<file path="config.mk">
export PLATFORM = ihp-sg13g2
export DESIGN_NAME = uart_mmio_bridge
export DESIGN_NICKNAME = d
export VERILOG_FILES = /design/src/rtl/uart_mmio_bridge_pkg.sv /design/src/rtl/uart_mmio_bridge_sync_fifo.sv /design/src/rtl/uart_mmio_bridge.sv
export SDC_FILE = /design/constraint.sdc
export NUM_CORES = 1
export LEC_CHECK = 0
export BUFFER_PORTS_ARGS = -buffer_cell sg13g2_buf_4
export CORE_MARGIN = 20
export CORE_UTILIZATION = 50
export CTS_BUF_LIST = sg13g2_buf_16
export DETAILED_ROUTE_END_ITERATION = 7
export PLACE_DENSITY = 0.78
export SLEW_MARGIN = 30
export SYNTH_ARGS = -nofsm -noshare
export SYNTH_HDL_FRONTEND = slang
export SYNTH_SLANG_ARGS = --single-unit
</file>
<file path="constraint.sdc">
create_clock -name clk -period 1.8 [get_ports clk]
set_input_delay 0.27 -clock clk [delete_from_list [all_inputs] [get_ports clk]]
set_output_delay 0.27 -clock clk [all_outputs]
set_load 0.1 [all_outputs]
</file>
<file path="src/rtl/uart_mmio_bridge_pkg.sv">
// Shared definitions for the memory-mapped UART bridge.
// Holds the I/O-window register addresses, the sticky error bit positions
// within the status word, and helpers for address decode and status packing.
package uart_mmio_bridge_pkg;

  localparam logic [31:0] AddrTxStatus = 32'h8000_0000;
  localparam logic [31:0] AddrRxStatus = 32'h8000_0004;
  localparam logic [31:0] AddrTxData   = 32'h8000_0008;
  localparam logic [31:0] AddrRxData   = 32'h8000_000C;
  localparam logic [31:0] AddrStatus   = 32'h8000_0010;

  localparam int unsigned TxOverflowBit  = 4;
  localparam int unsigned RxUnderflowBit = 3;
  localparam int unsigned RxOverrunBit   = 2;

  typedef enum logic [2:0] {
    RegNone,
    RegTxStatus,
    RegRxStatus,
    RegTxData,
    RegRxData,
    RegStatus
  } reg_sel_e;

  typedef struct packed {
    logic tx_overflow;
    logic rx_underflow;
    logic rx_overrun;
  } sticky_t;

  // Full 32-bit compare; aliases inside the window decode to RegNone.
  function automatic reg_sel_e decode_addr(logic [31:0] a);
    reg_sel_e sel;
    unique case (a)
      AddrTxStatus: sel = RegTxStatus;
      AddrRxStatus: sel = RegRxStatus;
      AddrTxData:   sel = RegTxData;
      AddrRxData:   sel = RegRxData;
      AddrStatus:   sel = RegStatus;
      default:      sel = RegNone;
    endcase
    return sel;
  endfunction

  function automatic logic [31:0] status_word(sticky_t s);
    logic [31:0] w;
    w                 = '0;
    w[TxOverflowBit]  = s.tx_overflow;
    w[RxUnderflowBit] = s.rx_underflow;
    w[RxOverrunBit]   = s.rx_overrun;
    return w;
  endfunction

endpackage

</file>
<file path="src/rtl/uart_mmio_bridge_sync_fifo.sv">
// Synchronous FIFO used for the bridge's TX and RX byte queues.
// Ports:
//   clk, rst_n      clock, asynchronous active-low reset (empties the FIFO)
//   push, wdata     enqueue request and data; ignored while full
//   pop             dequeue request; ignored while empty
//   rdata           head entry, forced to 0 while empty
//   full, empty     derived from the registered occupancy count
//   count           occupancy, log2(DEPTH)+1 bits
module uart_mmio_bridge_sync_fifo #(
  parameter int unsigned WIDTH = 8,
  parameter int unsigned DEPTH = 4
) (
  input  logic                       clk,
  input  logic                       rst_n,
  input  logic                       push,
  input  logic [WIDTH-1:0]           wdata,
  input  logic                       pop,
  output logic [WIDTH-1:0]           rdata,
  output logic                       full,
  output logic                       empty,
  output logic [$clog2(DEPTH):0]     count
);

  localparam int unsigned AW = $clog2(DEPTH);
  localparam logic [AW:0] FullCount = (AW+1)'(DEPTH);

  logic [WIDTH-1:0] mem [DEPTH];
  logic [AW-1:0]    wr_ptr_q, wr_ptr_d;
  logic [AW-1:0]    rd_ptr_q, rd_ptr_d;
  logic [AW:0]      count_q, count_d;
  logic             do_push, do_pop;

  assign full  = (count_q == FullCount);
  assign empty = (count_q == '0);
  assign count = count_q;

  // Gating on pre-edge full/empty means a push to a full FIFO is dropped
  // even when a pop happens in the same cycle.
  assign do_push = push && !full;
  assign do_pop  = pop && !empty;

  always_comb begin
    wr_ptr_d = wr_ptr_q;
    rd_ptr_d = rd_ptr_q;
    count_d  = count_q;
    if (do_push) wr_ptr_d = wr_ptr_q + 1'b1;
    if (do_pop)  rd_ptr_d = rd_ptr_q + 1'b1;
    case ({do_push, do_pop})
      2'b10:   count_d = count_q + 1'b1;
      2'b01:   count_d = count_q - 1'b1;
      default: count_d = count_q;
    endcase
  end

  always_ff @(posedge clk or negedge rst_n) begin
    if (!rst_n) begin
      wr_ptr_q <= '0;
      rd_ptr_q <= '0;
      count_q  <= '0;
    end else begin
      wr_ptr_q <= wr_ptr_d;
      rd_ptr_q <= rd_ptr_d;
      count_q  <= count_d;
    end
  end

  // Storage needs no reset; the pointers alone define validity.
  always_ff @(posedge clk) begin
    if (do_push) mem[wr_ptr_q] <= wdata;
  end

  assign rdata = empty ? '0 : mem[rd_ptr_q];

endmodule

</file>
<file path="src/rtl/uart_mmio_bridge.sv">
// Memory-mapped UART port for the memory stage.
// Decodes the 0x8000_00xx window, queues TX and RX bytes in FIFOs, keeps
// sticky error flags and returns a registered read word.
// Ports:
//   clk, rst_n                    clock, asynchronous active-low reset
//   addr, wdata, we, re           memory-stage address, store data, strobes
//   rdata                         read word, valid the cycle after re
//   DataIn/DataInValid/DataInReady      TX byte stream to the transmitter
//   DataOut/DataOutValid/DataOutReady   RX byte stream from the receiver
module uart_mmio_bridge
  import uart_mmio_bridge_pkg::*;
#(
  parameter int unsigned TX_DEPTH = 4,
  parameter int unsigned RX_DEPTH = 8
) (
  input  logic        clk,
  input  logic        rst_n,
  input  logic [31:0] addr,
  input  logic [31:0] wdata,
  input  logic        we,
  input  logic        re,
  output logic [31:0] rdata,
  output logic [7:0]  DataIn,
  output logic        DataInValid,
  input  logic        DataInReady,
  input  logic [7:0]  DataOut,
  input  logic        DataOutValid,
  output logic        DataOutReady
);

  reg_sel_e sel;
  logic     tx_push, tx_full, tx_empty;
  logic     rx_pop, rx_full, rx_empty;
  logic [7:0] rx_head;
  logic [$clog2(TX_DEPTH):0] tx_count;
  logic [$clog2(RX_DEPTH):0] rx_count;
  logic     sticky_clr;
  sticky_t  sticky_set, sticky_q, sticky_d;
  logic [31:0] rdata_q, rdata_d;

  // Only the low byte of store data reaches the TX FIFO.
  logic unused_wdata;
  assign unused_wdata = ^wdata[31:8];
  logic unused_counts;
  assign unused_counts = ^{tx_count, rx_count};

  assign sel        = decode_addr(addr);
  assign tx_push    = we && (sel == RegTxData);
  assign sticky_clr = we && (sel == RegStatus);
  assign rx_pop     = re && (sel == RegRxData);

  assign DataInValid  = !tx_empty;
  assign DataOutReady = !rx_full;

  uart_mmio_bridge_sync_fifo #(
    .WIDTH (8),
    .DEPTH (TX_DEPTH)
  ) u_tx_fifo (
    .clk   (clk),
    .rst_n (rst_n),
    .push  (tx_push),
    .wdata (wdata[7:0]),
    .pop   (DataInReady),
    .rdata (DataIn),
    .full  (tx_full),
    .empty (tx_empty),
    .count (tx_count)
  );

  uart_mmio_bridge_sync_fifo #(
    .WIDTH (8),
    .DEPTH (RX_DEPTH)
  ) u_rx_fifo (
    .clk   (clk),
    .rst_n (rst_n),
    .push  (DataOutValid),
    .wdata (DataOut),
    .pop   (rx_pop),
    .rdata (rx_head),
    .full  (rx_full),
    .empty (rx_empty),
    .count (rx_count)
  );

  always_comb begin
    sticky_set.tx_overflow  = tx_push && tx_full;
    sticky_set.rx_underflow = rx_pop && rx_empty;
    sticky_set.rx_overrun   = DataOutValid && rx_full;
    // Set wins over a same-cycle clear.
    sticky_d = sticky_clr ? '0 : sticky_q;
    sticky_d = sticky_d | sticky_set;
  end

  // Reads see pre-edge occupancy and flags.
  always_comb begin
    rdata_d = rdata_q;
    if (re) begin
      case (sel)
        RegTxStatus: rdata_d = {31'd0, !tx_full};
        RegRxStatus: rdata_d = {31'd0, !rx_empty};
        RegRxData:   rdata_d = {24'd0, rx_head};
        RegStatus:   rdata_d = status_word(sticky_q);
        default:     rdata_d = '0;
      endcase
    end
  end

  always_ff @(posedge clk or negedge rst_n) begin
    if (!rst_n) begin
      sticky_q <= '0;
      rdata_q  <= '0;
    end else begin
      sticky_q <= sticky_d;
      rdata_q  <= rdata_d;
    end
  end

  assign rdata = rdata_q;

endmodule

</file>
# == Word level (Yosys, flattened, before mapping) ==
# Memories as Yosys holds them, arrays and structs flattened.
# Index checks and enable logic that the tools add are counted.
# word_totals
regBits,52
mem_bits_rw,96
inputBits,78
out_inout_bits,42
word_cells,66
n_memories,2
# op_classes
add_sub_neg,8
n_eq_ne,16
mux,11
bitwise_logic,1
n_reduce_logical,18
# mem_list
name,words,word_bits,rd,rd_clocked_by_memory_dff,write_ports,line,rtl
u_rx_fifo.mem,8,8,1,0,1,uart_mmio_bridge_sync_fifo.sv:27,logic [WIDTH-1:0] mem [DEPTH];
u_tx_fifo.mem,4,8,1,0,1,uart_mmio_bridge_sync_fifo.sv:27,
# ops
op,count
"== test 32 bit, second input constant",5
case mux 8 bit (4 select lines),1
2-to-1 mux 8 bit,2
case mux 3 bit (5 select lines),1
logical AND 1 bit,10
"adder 3 x 1 -> 3 bit, second input constant",3
"== test 3 bit, second input constant",3
case mux 4 bit (2 select lines),1
"== test 3 x 2 -> 1 bit, second input constant",2
case mux 3 bit (2 select lines),1
"adder 2 x 1 -> 2 bit, second input constant",2
"adder 4 x 1 -> 4 bit, second input constant",1
"== test 2 x 1 -> 1 bit, second input constant",2
"== test 2 bit, second input constant",2
"== test 4 bit, second input constant",1
zero test 1 bit,4
zero test 4 bit,1
2-to-1 mux 1 bit,4
nonzero test 2 bit,2
"subtractor 4 x 1 -> 4 bit, second input constant",1
"== test 3 x 1 -> 1 bit, second input constant",1
zero test 3 bit,1
2-to-1 mux 3 bit,1
bitwise OR 3 bit,1
"subtractor 3 x 1 -> 3 bit, second input constant",1

# == Depth between registers and ports, before layout ==
# Gate-level depths: netlist of the first run.
# depth
word_depth,7
ltp_mapped,8

# == Modules after synthesis ==
# Synthesis of the first run repeated with hierarchy kept, for this count alone.
# hier_totals
cells_unflattened,524
area_unflattened_um2,11241.9
# modules_own_cells
mod,n_inst,cells_each,area_per_inst_um2,seq_area_each_um2
uart_mmio_bridge_sync_fifo (u_rx_fifo),1,290,6502.8,3625.2
uart_mmio_bridge_sync_fifo (u_tx_fifo),1,135,3412.9,1910.6
uart_mmio_bridge,1,99,1326.2,538.9

# == Worst setup path after synthesis of the first run ==
# OpenSTA, ideal clock, no wires.
# synth_timing
path_kind,register -> output
from,reg u_tx_fifo.rd_ptr_q[0]
to,out DataIn[0]
t_arrival_ns,1.342
t_required_ns,1.530
setup_slack_ns,0.188
stages_incl_launch_ff,4
n_path_buf,1
path_cell_list,dfrbpq_1 -> buf_1 -> mux4_1 -> nor2b_1
# synth_between
elab_chain_cells,2
# synth_rtl
item,line,rtl
from (decl),uart_mmio_bridge_sync_fifo.sv:29,"logic [AW-1:0] rd_ptr_q, rd_ptr_d;"
from (signal assigned),uart_mmio_bridge_sync_fifo.sv:62,rd_ptr_q <= rd_ptr_d;
memory read (4 x 8 bit),n/a,
2-to-1 mux 8 bit,uart_mmio_bridge_sync_fifo.sv:72,assign rdata = empty ? '0 : mem[rd_ptr_q];
to (decl),uart_mmio_bridge.sv:23,"output logic [7:0] DataIn,"
# No other way between the ends.

# == Worst setup path in the final report of the first run ==
# layout_timing
from,reg u_tx_fifo.rd_ptr_q[0]
to,out DataIn[7]
# The elaborated chain is that of the path after synthesis.

==> metrics.txt, run 1 <==
WL final=21.70 mm; Cell Rows=39; synthesized cell area=0.01127 sq mm; antenna-violating nets left=0; Ys Warns=1; die area=0.03615 sq mm; number of setup violations in the final report=0; RR Endpoint=u_rx_fifo.mem[1][0]$_DFFE_PP_; cts repair resizes=0; die height=190.1 um; Primary FF master, synth=dfrbpq_1; FF-to-FF setup slack=0.24 ns; Setup CP Type=reg2out; initial DRC count=212; CTS tree=built; # diodes=0; Reg power frac=0.431; most frequent cells in the layout=124 x dfrbpq_1, 102 x mux2_1, 96 x tiehi; Tmin final=1.615 ns; worst hold path type=in2reg; Max Cap Viol=0; max-fanout violation count=1; Crit. Startpoint=u_tx_fifo.rd_ptr_q[0]$_DFFE_PN0P_; Setup crit end=DataIn[7]; number of distinct library cells after synthesis=37; largest net degree at the start of global routing=17; slew margin rel.=0.7455; TAP cells=0; fin. max-slew vios=0; Comb pwr share=0.139; most common cell after layout, fill and taps aside=dfrbpq_1; CP arrival=1.35 ns; vias in the first global route=4538; pwr/cell area=810.6 mW/mm^2; CTS Buffer Depth=3; vias per cell=6.071; H-tree levels=5; antenna violations before repair=0; total number of vias=4268; FF-to-FF path depth=5; worst vdd ir=10.65 mV; Fin. Hold Viols=0; Num CTS Buffers=49; layout cell share with drive strength beyond 1=0.2006; status=complete, but fails checks; DPL Wire Length=15.06 mm; post-synthesis sequential area ratio=0.5390; I/O pin count=120; fmax=619.1 MHz; Die W=190.1 um; Metal2 WL=11.83 mm; Leak=594.8 nW; DRC=0; Internal=9.822 mW; Mapped Cells=495; violated checks=fanout limit; Net Sw Frac=0.1948; Placement Setup Slack=0.09359 ns; Clock Sinks=124; core box area=0.02208 sq mm; Setup WS post-layout=0.1848 ns; TNS Setup=0 ns; Final nets=779; RSZ-0062 raised after global routing=false; CP endpoint kind=primary output; Metal4 Wirelength=648 um; Metal3 WL=9.223 mm; crit path max fanout=8; first-pass GRT wire length=33.36 mm; PortBufs=71; critical path launch point type=register; clock latency on the worst-skew pair=0.28 ns; Worst Max-Slew Pin Slew=0.6382 ns; Initial DRT Pass Iterations=4; GR Util All Layers=0.08161; synthesized flop and latch total=124; Initial Utilization=0.5105; worst flop-to-flop path startpoint=u_rx_fifo.count[2]$_DFFE_PN0P_; clk slew on worst S/H paths=0.02 ns; Req. time, crit path=1.53 ns; gp weighted congestion=0.5893; Psw=2.377 mW; CTS Hold Bufs=0; post-CTS setup buffer count=0; root buffer cell=buf_16; global route total overflow=0; Clk pwr share=0.430; DR WL/cell=30.87 um; fin crit share=0.8973; Syn-to-layout area delta=33.53%; Layout Skew=0.005983 ns; syn avg cell area=22.77 sq um
-- cell families (layout without fill, tap and decap cells) --
kind of cell / count (synthesis) / after routing / share of synthesized area
other cells: 2 / 120 / 0.001288
mux: 126 / 126 / 0.2453
compound gates: 27 / 27 / 0.02656
simple gates: 121 / 121 / 0.1114
xor+xnor: 12 / 12 / 0.01545
buf+inv: 83 / 173 / 0.06101
flops: 124 / 124 / 0.5390
-- worst max-delay path, cell delays in order (launching register included) --
cell and delay (ns):
dfrbpq_1 0.37, buf_2 0.21, mux4_1 0.25, nor2b_1 0.08, buf_4 0.15
-- worst min path at each step --
stage	start	endpoint	slack, ns	depth (start not counted)
6_report	wdata[2]	u_tx_fifo.mem[2][2]$_DFFE_PP_	0.19	2
5_1_grt	wdata[7]	u_tx_fifo.mem[2][7]$_DFFE_PP_	0.17	2
4_1_cts	wdata[6]	u_tx_fifo.mem[2][6]$_DFFE_PP_	0.17	2
3_5_place_dp	rdata[6]$_DFFE_PN0P_	rdata[6]$_DFFE_PN0P_	0.29	2
3_3_place_gp	rdata[6]$_DFFE_PN0P_	rdata[6]$_DFFE_PN0P_	0.28	2
2_1_floorplan	u_rx_fifo.wr_ptr_q[0]$_DFFE_PN0P_	u_rx_fifo.wr_ptr_q[0]$_DFFE_PN0P_	0.27	1
-- layer usage --
layer	part of all wire	vias to the layer above	GRT usage
Metal1	-	2172	-
Metal2	0.55	1998	0.2143
Metal3	0.42	98	0.1229
Metal4	0.030	0	0
Metal5	0	-	0
-- Yosys cell counts, drive strengths merged, types with 2 or more instances --
library cell    n  area (sq um)
dfrbpq        124          6075
mux2          102          1851
buf            66         595.1
mux4           24         914.5
nand3          22         199.6
inv            17         92.53
nand2          16         123.4
nor4           16         272.2
nor2b          13         117.9
nor3           13         132.5
nor2           10         76.20
xnor2          10         145.2
and2            9         81.65
o21ai           9         81.65
a21oi           7         68.95
a221oi          6         87.09
nand2b          6         54.43
or3             5         63.50
a21o            4         50.80
nand4           3         32.66
or4             3         43.55
or2             2         18.14
xor2            2         29.03
-- final cells by class --
cell class / count / area (sq um)
multi-input cells: 286 / 4494
repair buffers: 103 / 1274
tie cells: 120 / 870.9
clock inverters: 4 / 21.77
inverters: 17 / 92.53
clock buffers: 49 / 2223
flip-flops and latches: 124 / 6075
fillers: 863 / 7027
-- sequential cells by signal (all words and copies together) (netlist names) --
register            cells
sticky_q                3
u_tx_fifo.rd_ptr_q      2
u_tx_fifo.mem          32
u_tx_fifo.count         3
rdata                   8
u_rx_fifo.mem          64
u_rx_fifo.wr_ptr_q      3
u_rx_fifo.rd_ptr_q      3
u_tx_fifo.wr_ptr_q      2
u_rx_fifo.count         4
-- stage by stage --
stage,instance area [sq um],instances,utilization,hold slack [ns],power (mW)
3_3_place_gp,12810,650,0.5800,0.2849,6.822
4_1_cts,15050,703,0.6817,0.1667,12.23
2_1_floorplan,12130,613,-,0.2727,6.539
3_5_place_dp,12810,650,0.5800,0.2872,6.927
5_1_grt,15050,703,0.6817,0.1688,12.55
6_report,15050,703,0.6817,0.1893,12.20
-- power groups by stage --
stage	clock (mW)	combinational, mW	sequential (mW)
after floorplan	0	1.49	5.05
after global placement	0	1.61	5.22
after detailed placement	0	1.67	5.26
after CTS	5.26	1.70	5.26
after global routing	5.40	1.83	5.32
final	5.24	1.70	5.25
No activity file was read; power rests on OpenSTA's default activity.
==> run 2, diff against run 1 <==
--- a/config.mk
+++ b/config.mk
@@ -5,12 +5,14 @@
 export SDC_FILE = /design/constraint.sdc
 export NUM_CORES = 1
 export LEC_CHECK = 0
+export ABC_AREA = 1
 export BUFFER_PORTS_ARGS = -buffer_cell sg13g2_buf_4
 export CORE_MARGIN = 20
 export CORE_UTILIZATION = 50
 export CTS_BUF_LIST = sg13g2_buf_16
 export DETAILED_ROUTE_END_ITERATION = 7
 export PLACE_DENSITY = 0.78
+export SKIP_LAST_GASP = 1
 export SLEW_MARGIN = 30
 export SYNTH_ARGS = -nofsm -noshare
 export SYNTH_HDL_FRONTEND = slang
==> run 2 against run 1 <==
- the flow still finishes with violations (fanout limit)
- highest routed layer unchanged
- critical path depth rose by 7
- worst setup slack gained 0.042 ns
- wire length up 2.5%
- first-iteration DRC count increased by 15%
- synthesized cell count increased by 40%
- fmax grew 2.6%
- clock skew is 0.00051 ns lower
- critical path type is now reg2reg
- via count increased by 21%
- critical endpoint is now u_rx_fifo.mem[0][1]$_DFFE_PP_
- register-to-register slack about the same
==> metrics.txt, run 2 <==
CP cell instances=inv_4 > nand3_1 > inv_2 > nand2_2 > nand2_2 > inv_1 > nand2_2 > nor3_2 > buf_8 > nand2_1 > o21ai_1; largest net degree at the start of global routing=17 (unchanged); Psw=3.109 mW (+31%); global route total overflow=0 (unchanged); PortBufs=71 (unchanged); die height=190.8 um (+0.36%); I/O pin count=120 (unchanged); WL final=22.24 mm (+2.5%); Net Sw Frac=0.2451 (+0.05029); Reg power frac=0.407 (-0.024); critical path launch point type=register; Setup CP Type=reg2reg; GR Util All Layers=0.08352 (+0.001903); worst flop-to-flop path startpoint=u_rx_fifo.count[0]$_DFFE_PN0P_; Max Cap Viol=0 (unchanged); worst hold path type=in2reg; Mapped Cells=691 (+40%); crit-path leading delay family=simple AND/OR/NAND/NOR gates; Final nets=1002 (+29%); Tmin final=1.574 ns (-0.04152 ns); FF-to-FF path depth=11 (+6); critical hold path startpoint=DataOut[4]; Metal4 Wirelength=633 um (-2.3%); DR WL/cell=24.02 um (-22%); vias in the first global route=5393 (+19%); # diodes=0 (unchanged); Initial Utilization=0.5136 (+0.003038); Slowest-stage cell, CP=nor3_2; top cell type's share of synthesized area=0.5341 (-0.004884); CTS tree=built; status=complete, but fails checks; clk slew on worst S/H paths=0.02 ns (about the same); fin crit share=0.8743 (-0.02307); CTS Buffer Depth=3 (unchanged); RR Endpoint=u_rx_fifo.mem[0][1]$_DFFE_PP_; pwr/cell area=823.5 mW/mm^2 (+1.6%); TAP cells=0 (unchanged); Fin. Hold Viols=0 (unchanged); clock latency on the worst-skew pair=0.28 ns (about the same); root buffer cell=buf_16; top-count cell post-synth=dfrbpq_1; RSZ-0062 raised after global routing=false; Min-Delay Endpoint=u_rx_fifo.mem[4][4]$_DFFE_PP_; violated checks=fanout limit; Initial DRT Pass Iterations=4 (unchanged); Cell Rows=39 (unchanged); cts repair resizes=0 (unchanged); Comb pwr share=0.184 (+0.045); Crit. Startpoint=u_rx_fifo.count[0]$_DFFE_PN0P_; Leak=556.4 nW (-6.5%); number of setup violations in the final report=0 (unchanged); fin. max-slew vios=0 (unchanged); Bufs and invs on worst path=4 (+2); CTS Hold Bufs=0 (unchanged); worst vdd ir=18.36 mV (+72%); fmax=635.4 MHz (+2.6%); die area=0.03641 sq mm (+0.72%); max layer used=Metal4; FF-to-FF setup slack=0.23 ns (about the same); Reg with most FFs=u_rx_fifo.mem; Internal=9.574 mW (-2.5%); vias per cell=5.573 (-8.2%); H-tree levels=5 (unchanged); first-pass GRT wire length=34.78 mm (+4.3%); total number of vias=5161 (+21%); Ys Warns=1 (unchanged); Primary FF master, synth=dfrbpq_1; area leader, netlist=dfrbpq_1; Metal3 WL=10.30 mm (+12%); PnR Total Power=12.68 mW (+4.0%); number of distinct library cells after synthesis=37 (unchanged); Syn-to-layout area delta=35.41%; post-synthesis sequential area ratio=0.5341 (-0.004884); core box area=0.02215 sq mm (+0.32%); most frequent cells in the layout=124 x dfrbpq_1, 96 x tiehi, 81 x o21ai_1; # fillers=989 (+15%); Die W=190.8 um (+0.36%); slew margin rel.=0.8341 (+0.08864); initial DRC count=243 (+15%); antenna-violating nets left=0 (unchanged); Worst path max stage delay=0.36 ns (about the same); max FFs per register=64 (unchanged); DPL Wire Length=15.72 mm (+4.4%); synthesized flop and latch total=124 (unchanged); antenna violations before repair=0 (unchanged); CP endpoint kind=register; top cells by area, synth=dfrbpq_1 53%, o21ai_1 6.5%, mux2_1 5.1%; most frequent cells after synthesis=124 x dfrbpq_1, 81 x o21ai_1, 76 x nand2_1; Num CTS Buffers=49 (unchanged); Layout Skew=0.005472 ns (-0.0005105 ns); Min-Delay Path Depth=3 (+1); Worst Max-Slew Pin Slew=0.4159 ns (-0.2223 ns); post-CTS setup buffer count=0 (unchanged); DRC=0 (unchanged); crit path max fanout=8 (unchanged); gp weighted congestion=0.5662 (-3.9%); max-fanout violation count=1 (unchanged); TNS Setup=0 ns (unchanged); most common cell after layout, fill and taps aside=dfrbpq_1; synthesized cell area=0.01137 sq mm (+0.92%); CP arrival=1.72 ns (+0.37 ns); Clk pwr share=0.410 (-0.020); Metal2 WL=11.31 mm (-4.4%); Min Hold Slack=0.1586 ns (-0.03069 ns); Req. time, crit path=1.95 ns (+0.42 ns); Clock Sinks=124 (unchanged); syn avg cell area=16.46 sq um (-28%); layout cell share with drive strength beyond 1=0.1944 (-0.006185); Critical Path Most Common Cell=nand2_2
run 2: worst register-to-register path: cells and delay by family (launching register included):
family | cells | stage delay, ns
flip-flops | 1 | 0.23
AO/OA/AOI/OAI | 1 | 0.04
AND/OR/NAND/NOR | 6 | 0.78
buffers and inverters | 4 | 0.39
run 2: cells by family after synthesis:
family / count (synthesis) / share of synthesized area
buffers and inverters: 127 / 0.07928
and+or+nand+nor: 226 / 0.1756
AOI/OAI and AO/OA: 167 / 0.1421
muxes: 32 / 0.05105
DFF: 124 / 0.5341
xor gates and xnor gates: 13 / 0.01659
other: 2 / 0.001276
run 2: stage by stage:
step | area, sq um | utilization | cells | worst slack, ns
after floorplan | 12230 | - | 809 | 0.1823
after global placement | 13160 | 0.5941 | 873 | 0.1618
after detailed placement | 13160 | 0.5941 | 873 | 0.1301
after CTS | 15400 | 0.6954 | 926 | 0.2257
after global routing | 15400 | 0.6954 | 926 | 0.09217
final | 15400 | 0.6954 | 926 | 0.2263
run 2: metal layers:
metal / track usage / up-vias
Metal5: 0 / -
Metal4: 0 / 0
Metal3: 0.1381 / 103
Metal2: 0.2032 / 2332
Metal1: - / 2726
run 2: worst max-delay path by stage:
stage / cells past startpoint / slack [ns] / to
after global routing: 11 / 0.09 / u_rx_fifo.mem[0][1]$_DFFE_PP_
final: 11 / 0.23 / u_rx_fifo.mem[0][1]$_DFFE_PP_
after CTS: 11 / 0.23 / u_rx_fifo.mem[0][1]$_DFFE_PP_
after global placement: 13 / 0.16 / u_tx_fifo.mem[1][2]$_DFFE_PP_
after floorplan: 6 / 0.18 / DataIn[2]
after detailed placement: 13 / 0.13 / u_tx_fifo.mem[1][2]$_DFFE_PP_
run 2: power by group through the flow:
stage	clock (mW)	combinational, mW	sequential (mW)
global placement	0	2.24	5.15
floorplan	0	1.74	5.08
global route	5.37	2.55	5.21
detailed placement	0	2.28	5.17
CTS	5.22	2.33	5.16
finish	5.20	2.33	5.16
run 2: area by class of cell:
| class | count | area [sq um] | share of cell area |
|---|---|---|---|
| multi-input combinational | 438 | 4384 | 0.2846 |
| clock buffer | 49 | 2223 | 0.1443 |
| clock inverter | 4 | 21.77 | 0.001414 |
| tie | 120 | 870.9 | 0.05654 |
| timing repair buffer | 117 | 1390 | 0.09023 |
| inverter | 74 | 439.1 | 0.02851 |
| sequential | 124 | 6075 | 0.3944 |
==> run 3, diff against run 2 <==
--- a/config.mk
+++ b/config.mk
@@ -16,4 +16,5 @@
 export SLEW_MARGIN = 30
 export SYNTH_ARGS = -nofsm -noshare
 export SYNTH_HDL_FRONTEND = slang
+export SYNTH_HIERARCHICAL = 1
 export SYNTH_SLANG_ARGS = --single-unit
==> run 3 against run 2 <==
- the run still ends with fanout limit unresolved
- critical path depth fell by 4
- area after synthesis rose by 2.7%
- register-to-register slack improved by 0.02 ns
- combinational power fell by 3%
- wire length rose by 0.35%
- non-clock buffer count rose by 8
- count of clock-buffer cells in the layout did not move
- largest cell class unchanged
- highest routed layer is now Metal5
==> metrics.txt, run 3 <==
vias per cell=5.450 (-2.2%); Worst path max stage delay=0.41 ns (+0.05 ns); critical path launch point type=register; synthesized flop and latch total=124 (unchanged); number of setup violations in the final report=0 (unchanged); clk slew on worst S/H paths=0.02 ns (about the same); Setup CP Type=reg2reg; Cells after DPL=950 (+8.8%); Initial DRT Pass Iterations=5 (+1); die area=0.03720 sq mm (+2.2%); first-pass GRT wire length=35.19 mm (+1.2%); number of distinct library cells after synthesis=27 (-27%); most frequent cells after synthesis=166 x nand2_1, 124 x dfrbpq_1, 111 x o21ai_1; Tmin final=1.555 ns (-0.01875 ns); worst vdd ir=15.63 mV (-15%); root buffer cell=buf_16; FF-to-FF setup slack=0.25 ns (+0.02 ns); clock latency on the worst-skew pair=0.28 ns (about the same); global route total overflow=0 (unchanged); antenna violations before repair=0 (unchanged); Layout Skew=0.004973 ns (-0.0004992 ns); Worst Max-Slew Pin Slew=0.4400 ns (+0.02404 ns); total number of vias=5466 (+5.9%); crit path max fanout=8 (unchanged); top cell type's share of synthesized area=0.5198 (-0.01427); CTS Buffer Depth=3 (unchanged); Req. time, crit path=1.94 ns (about the same); post-CTS setup buffer count=0 (unchanged); # diodes=0 (unchanged); crit-path leading delay family=simple AND/OR/NAND/NOR gates; CP arrival=1.70 ns (-0.02 ns); syn avg cell area=15.28 sq um (-7.2%); I/O pin count=120 (unchanged); Final Core Density=0.6913 (-0.004081); Primary FF master, synth=dfrbpq_1; vias in the first global route=5552 (+2.9%); CP cell instances=inv_4 > nand3_1 > nand2_2 > nor2b_2 > nand3_1 > buf_1 > o21ai_1; cell depth of the worst setup path=7 (-4); CTS tree=built; Die W=192.9 um (+1.1%); CP endpoint kind=register; H-tree levels=5 (unchanged); worst flop-to-flop path startpoint=u_rx_fifo/count[0]$_DFFE_PN0P_; pwr/cell area=809.3 mW/mm^2 (-1.7%); Syn-to-layout area delta=33.12%; top cells by area, synth=dfrbpq_1 52%, nand2_1 10%, o21ai_1 8.6%; antenna-violating nets left=0 (unchanged); gp weighted congestion=0.5179 (-8.5%); DRC=0 (unchanged); Num CTS Buffers=49 (unchanged); RR Endpoint=u_rx_fifo/mem[1][1]$_DFFE_PP_; post-synthesis sequential area ratio=0.5198 (-0.01427); Slowest-stage cell, CP=nand3_1; Fin. Hold Viols=0 (unchanged); Mapped Cells=765 (+11%); die height=192.9 um (+1.1%); Initial Utilization=0.5194 (+0.005794); Clock Sinks=124 (unchanged); status=complete, but fails checks; most frequent cells in the layout=166 x nand2_1, 124 x dfrbpq_1, 111 x o21ai_1; TAP cells=0 (unchanged); synthesized cell area=0.01169 sq mm (+2.7%); Leak=566.9 nW (+1.9%); violated checks=fanout limit; initial DRC count=297 (+22%); DR WL/cell=22.25 um (-7.4%); DPL Wire Length=16.03 mm (+2.0%); Cell Rows=39 (unchanged); layout cell share with drive strength beyond 1=0.1525 (-0.04184); worst hold path type=in2reg; GR Util All Layers=0.08263 (-0.0008867); Bufs and invs on worst path=2 (-2); slew margin rel.=0.8245 (-0.009586); top-count cell post-synth=nand2_1; fin. max-slew vios=0 (unchanged); CTS Hold Bufs=0 (unchanged); fin crit share=0.8639 (-0.01041); core box area=0.02250 sq mm (+1.6%); Setup crit end=u_rx_fifo/mem[1][1]$_DFFE_PP_; cts repair resizes=0 (unchanged); max FFs per register=64 (unchanged); Critical Path Most Common Cell=nand3_1; fmax=643.1 MHz (+1.2%); Ys Warns=5 (+4); Max Cap Viol=0 (unchanged); Final nets=1079 (+7.7%); WL final=22.32 mm (+0.35%); Post-Layout Cell Count=1003 (+8.3%); max-fanout violation count=1 (unchanged); RSZ-0062 raised after global routing=false; TNS Setup=0 ns (unchanged); PortBufs=71 (unchanged); largest net degree at the start of global routing=17 (unchanged); Crit. Startpoint=u_rx_fifo/count[0]$_DFFE_PN0P_; Reg with most FFs=u_rx_fifo/mem; most common cell after layout, fill and taps aside=nand2_1; area leader, netlist=dfrbpq_1; FF-to-FF path depth=7 (-4)
-- run 3: cell type report --
cell class | count | area (sq um)
Timing Repair Buffer | 125 | 1424
Clock buffer | 49 | 2223
Inverter | 53 | 306.6
Tie cell | 120 | 870.9
Clock inverter | 4 | 21.77
Fill cell | 1021 | 6946
Sequential cell | 124 | 6075
Multi-Input combinational cell | 528 | 4636
-- run 3: metrics by stage --
stage | hold slack [ns] | instance area, sq um | setup slack (ns) | power (mW)
2_1_floorplan | 0.2605 | 12540 | 0.2811 | 6.828
6_report | 0.1820 | 15560 | 0.2451 | 12.59
3_5_place_dp | 0.2787 | 13310 | 0.05438 | 7.362
3_3_place_gp | 0.2745 | 13310 | 0.07591 | 7.300
5_1_grt | 0.1624 | 15560 | 0.1324 | 13.05
4_1_cts | 0.1539 | 15560 | 0.2400 | 12.62
-- run 3: routing by layer --
| layer | part of all wire | wire length (um) | GRT usage | vias up |
|---|---|---|---|---|
| Metal3 | 0.45 | 10100 | 0.1340 | 124 |
| Metal1 | - | - | - | 2938 |
| Metal4 | 0.035 | 774 | 0 | 2 |
| Metal5 | 0.00027 | 6 | 0 | - |
| Metal2 | 0.51 | 11430 | 0.2041 | 2402 |
-- run 3: cell families (layout without fill, tap and decap cells) --
family,count (synthesis),in the layout,synth area share
AO/OA/AOI/OAI,148,148,0.1158
buffers and inverters,110,231,0.08167
AND/OR/NAND/NOR,366,366,0.2635
other,3,120,0.001863
XOR/XNOR,14,14,0.01739
flip-flops,124,124,0.5198
-- run 3: power breakdown --
part | switching (mW) | internal, mW
registers | 0.314 | 4.81
logic | 1.47 | 0.802
clock network | 1.25 | 3.94
total | 3.04 | 9.55
-- run 3: worst reg2reg max path, stage delays in order (launching register included) --
cell and delay, ns:
dfrbpq_1 0.25, inv_4 0.06, nand3_1 0.06, nand2_2 0.15, nor2b_2 0.15, nand3_1 0.41
buf_1 0.22, o21ai_1 0.12
-- run 3: worst min-delay path by stage --
stage                                            from                                 to  slack (ns)  cells after the start
global route                                    rst_n     u_rx_fifo/count[0]$_DFFE_PN0P_        0.16                      1
detailed placement      u_tx_fifo/mem[1][0]$_DFFE_PP_      u_tx_fifo/mem[1][0]$_DFFE_PP_        0.28                      2
global placement        u_rx_fifo/mem[5][6]$_DFFE_PP_      u_rx_fifo/mem[5][6]$_DFFE_PP_        0.27                      2
floorplan           u_tx_fifo/wr_ptr_q[0]$_DFFE_PN0P_  u_tx_fifo/wr_ptr_q[0]$_DFFE_PN0P_        0.26                      1
finish                                   DataOutValid              sticky_q[0]$_DFF_PN0_        0.18                      3
CTS                                      DataOutValid              sticky_q[0]$_DFF_PN0_        0.15                      3
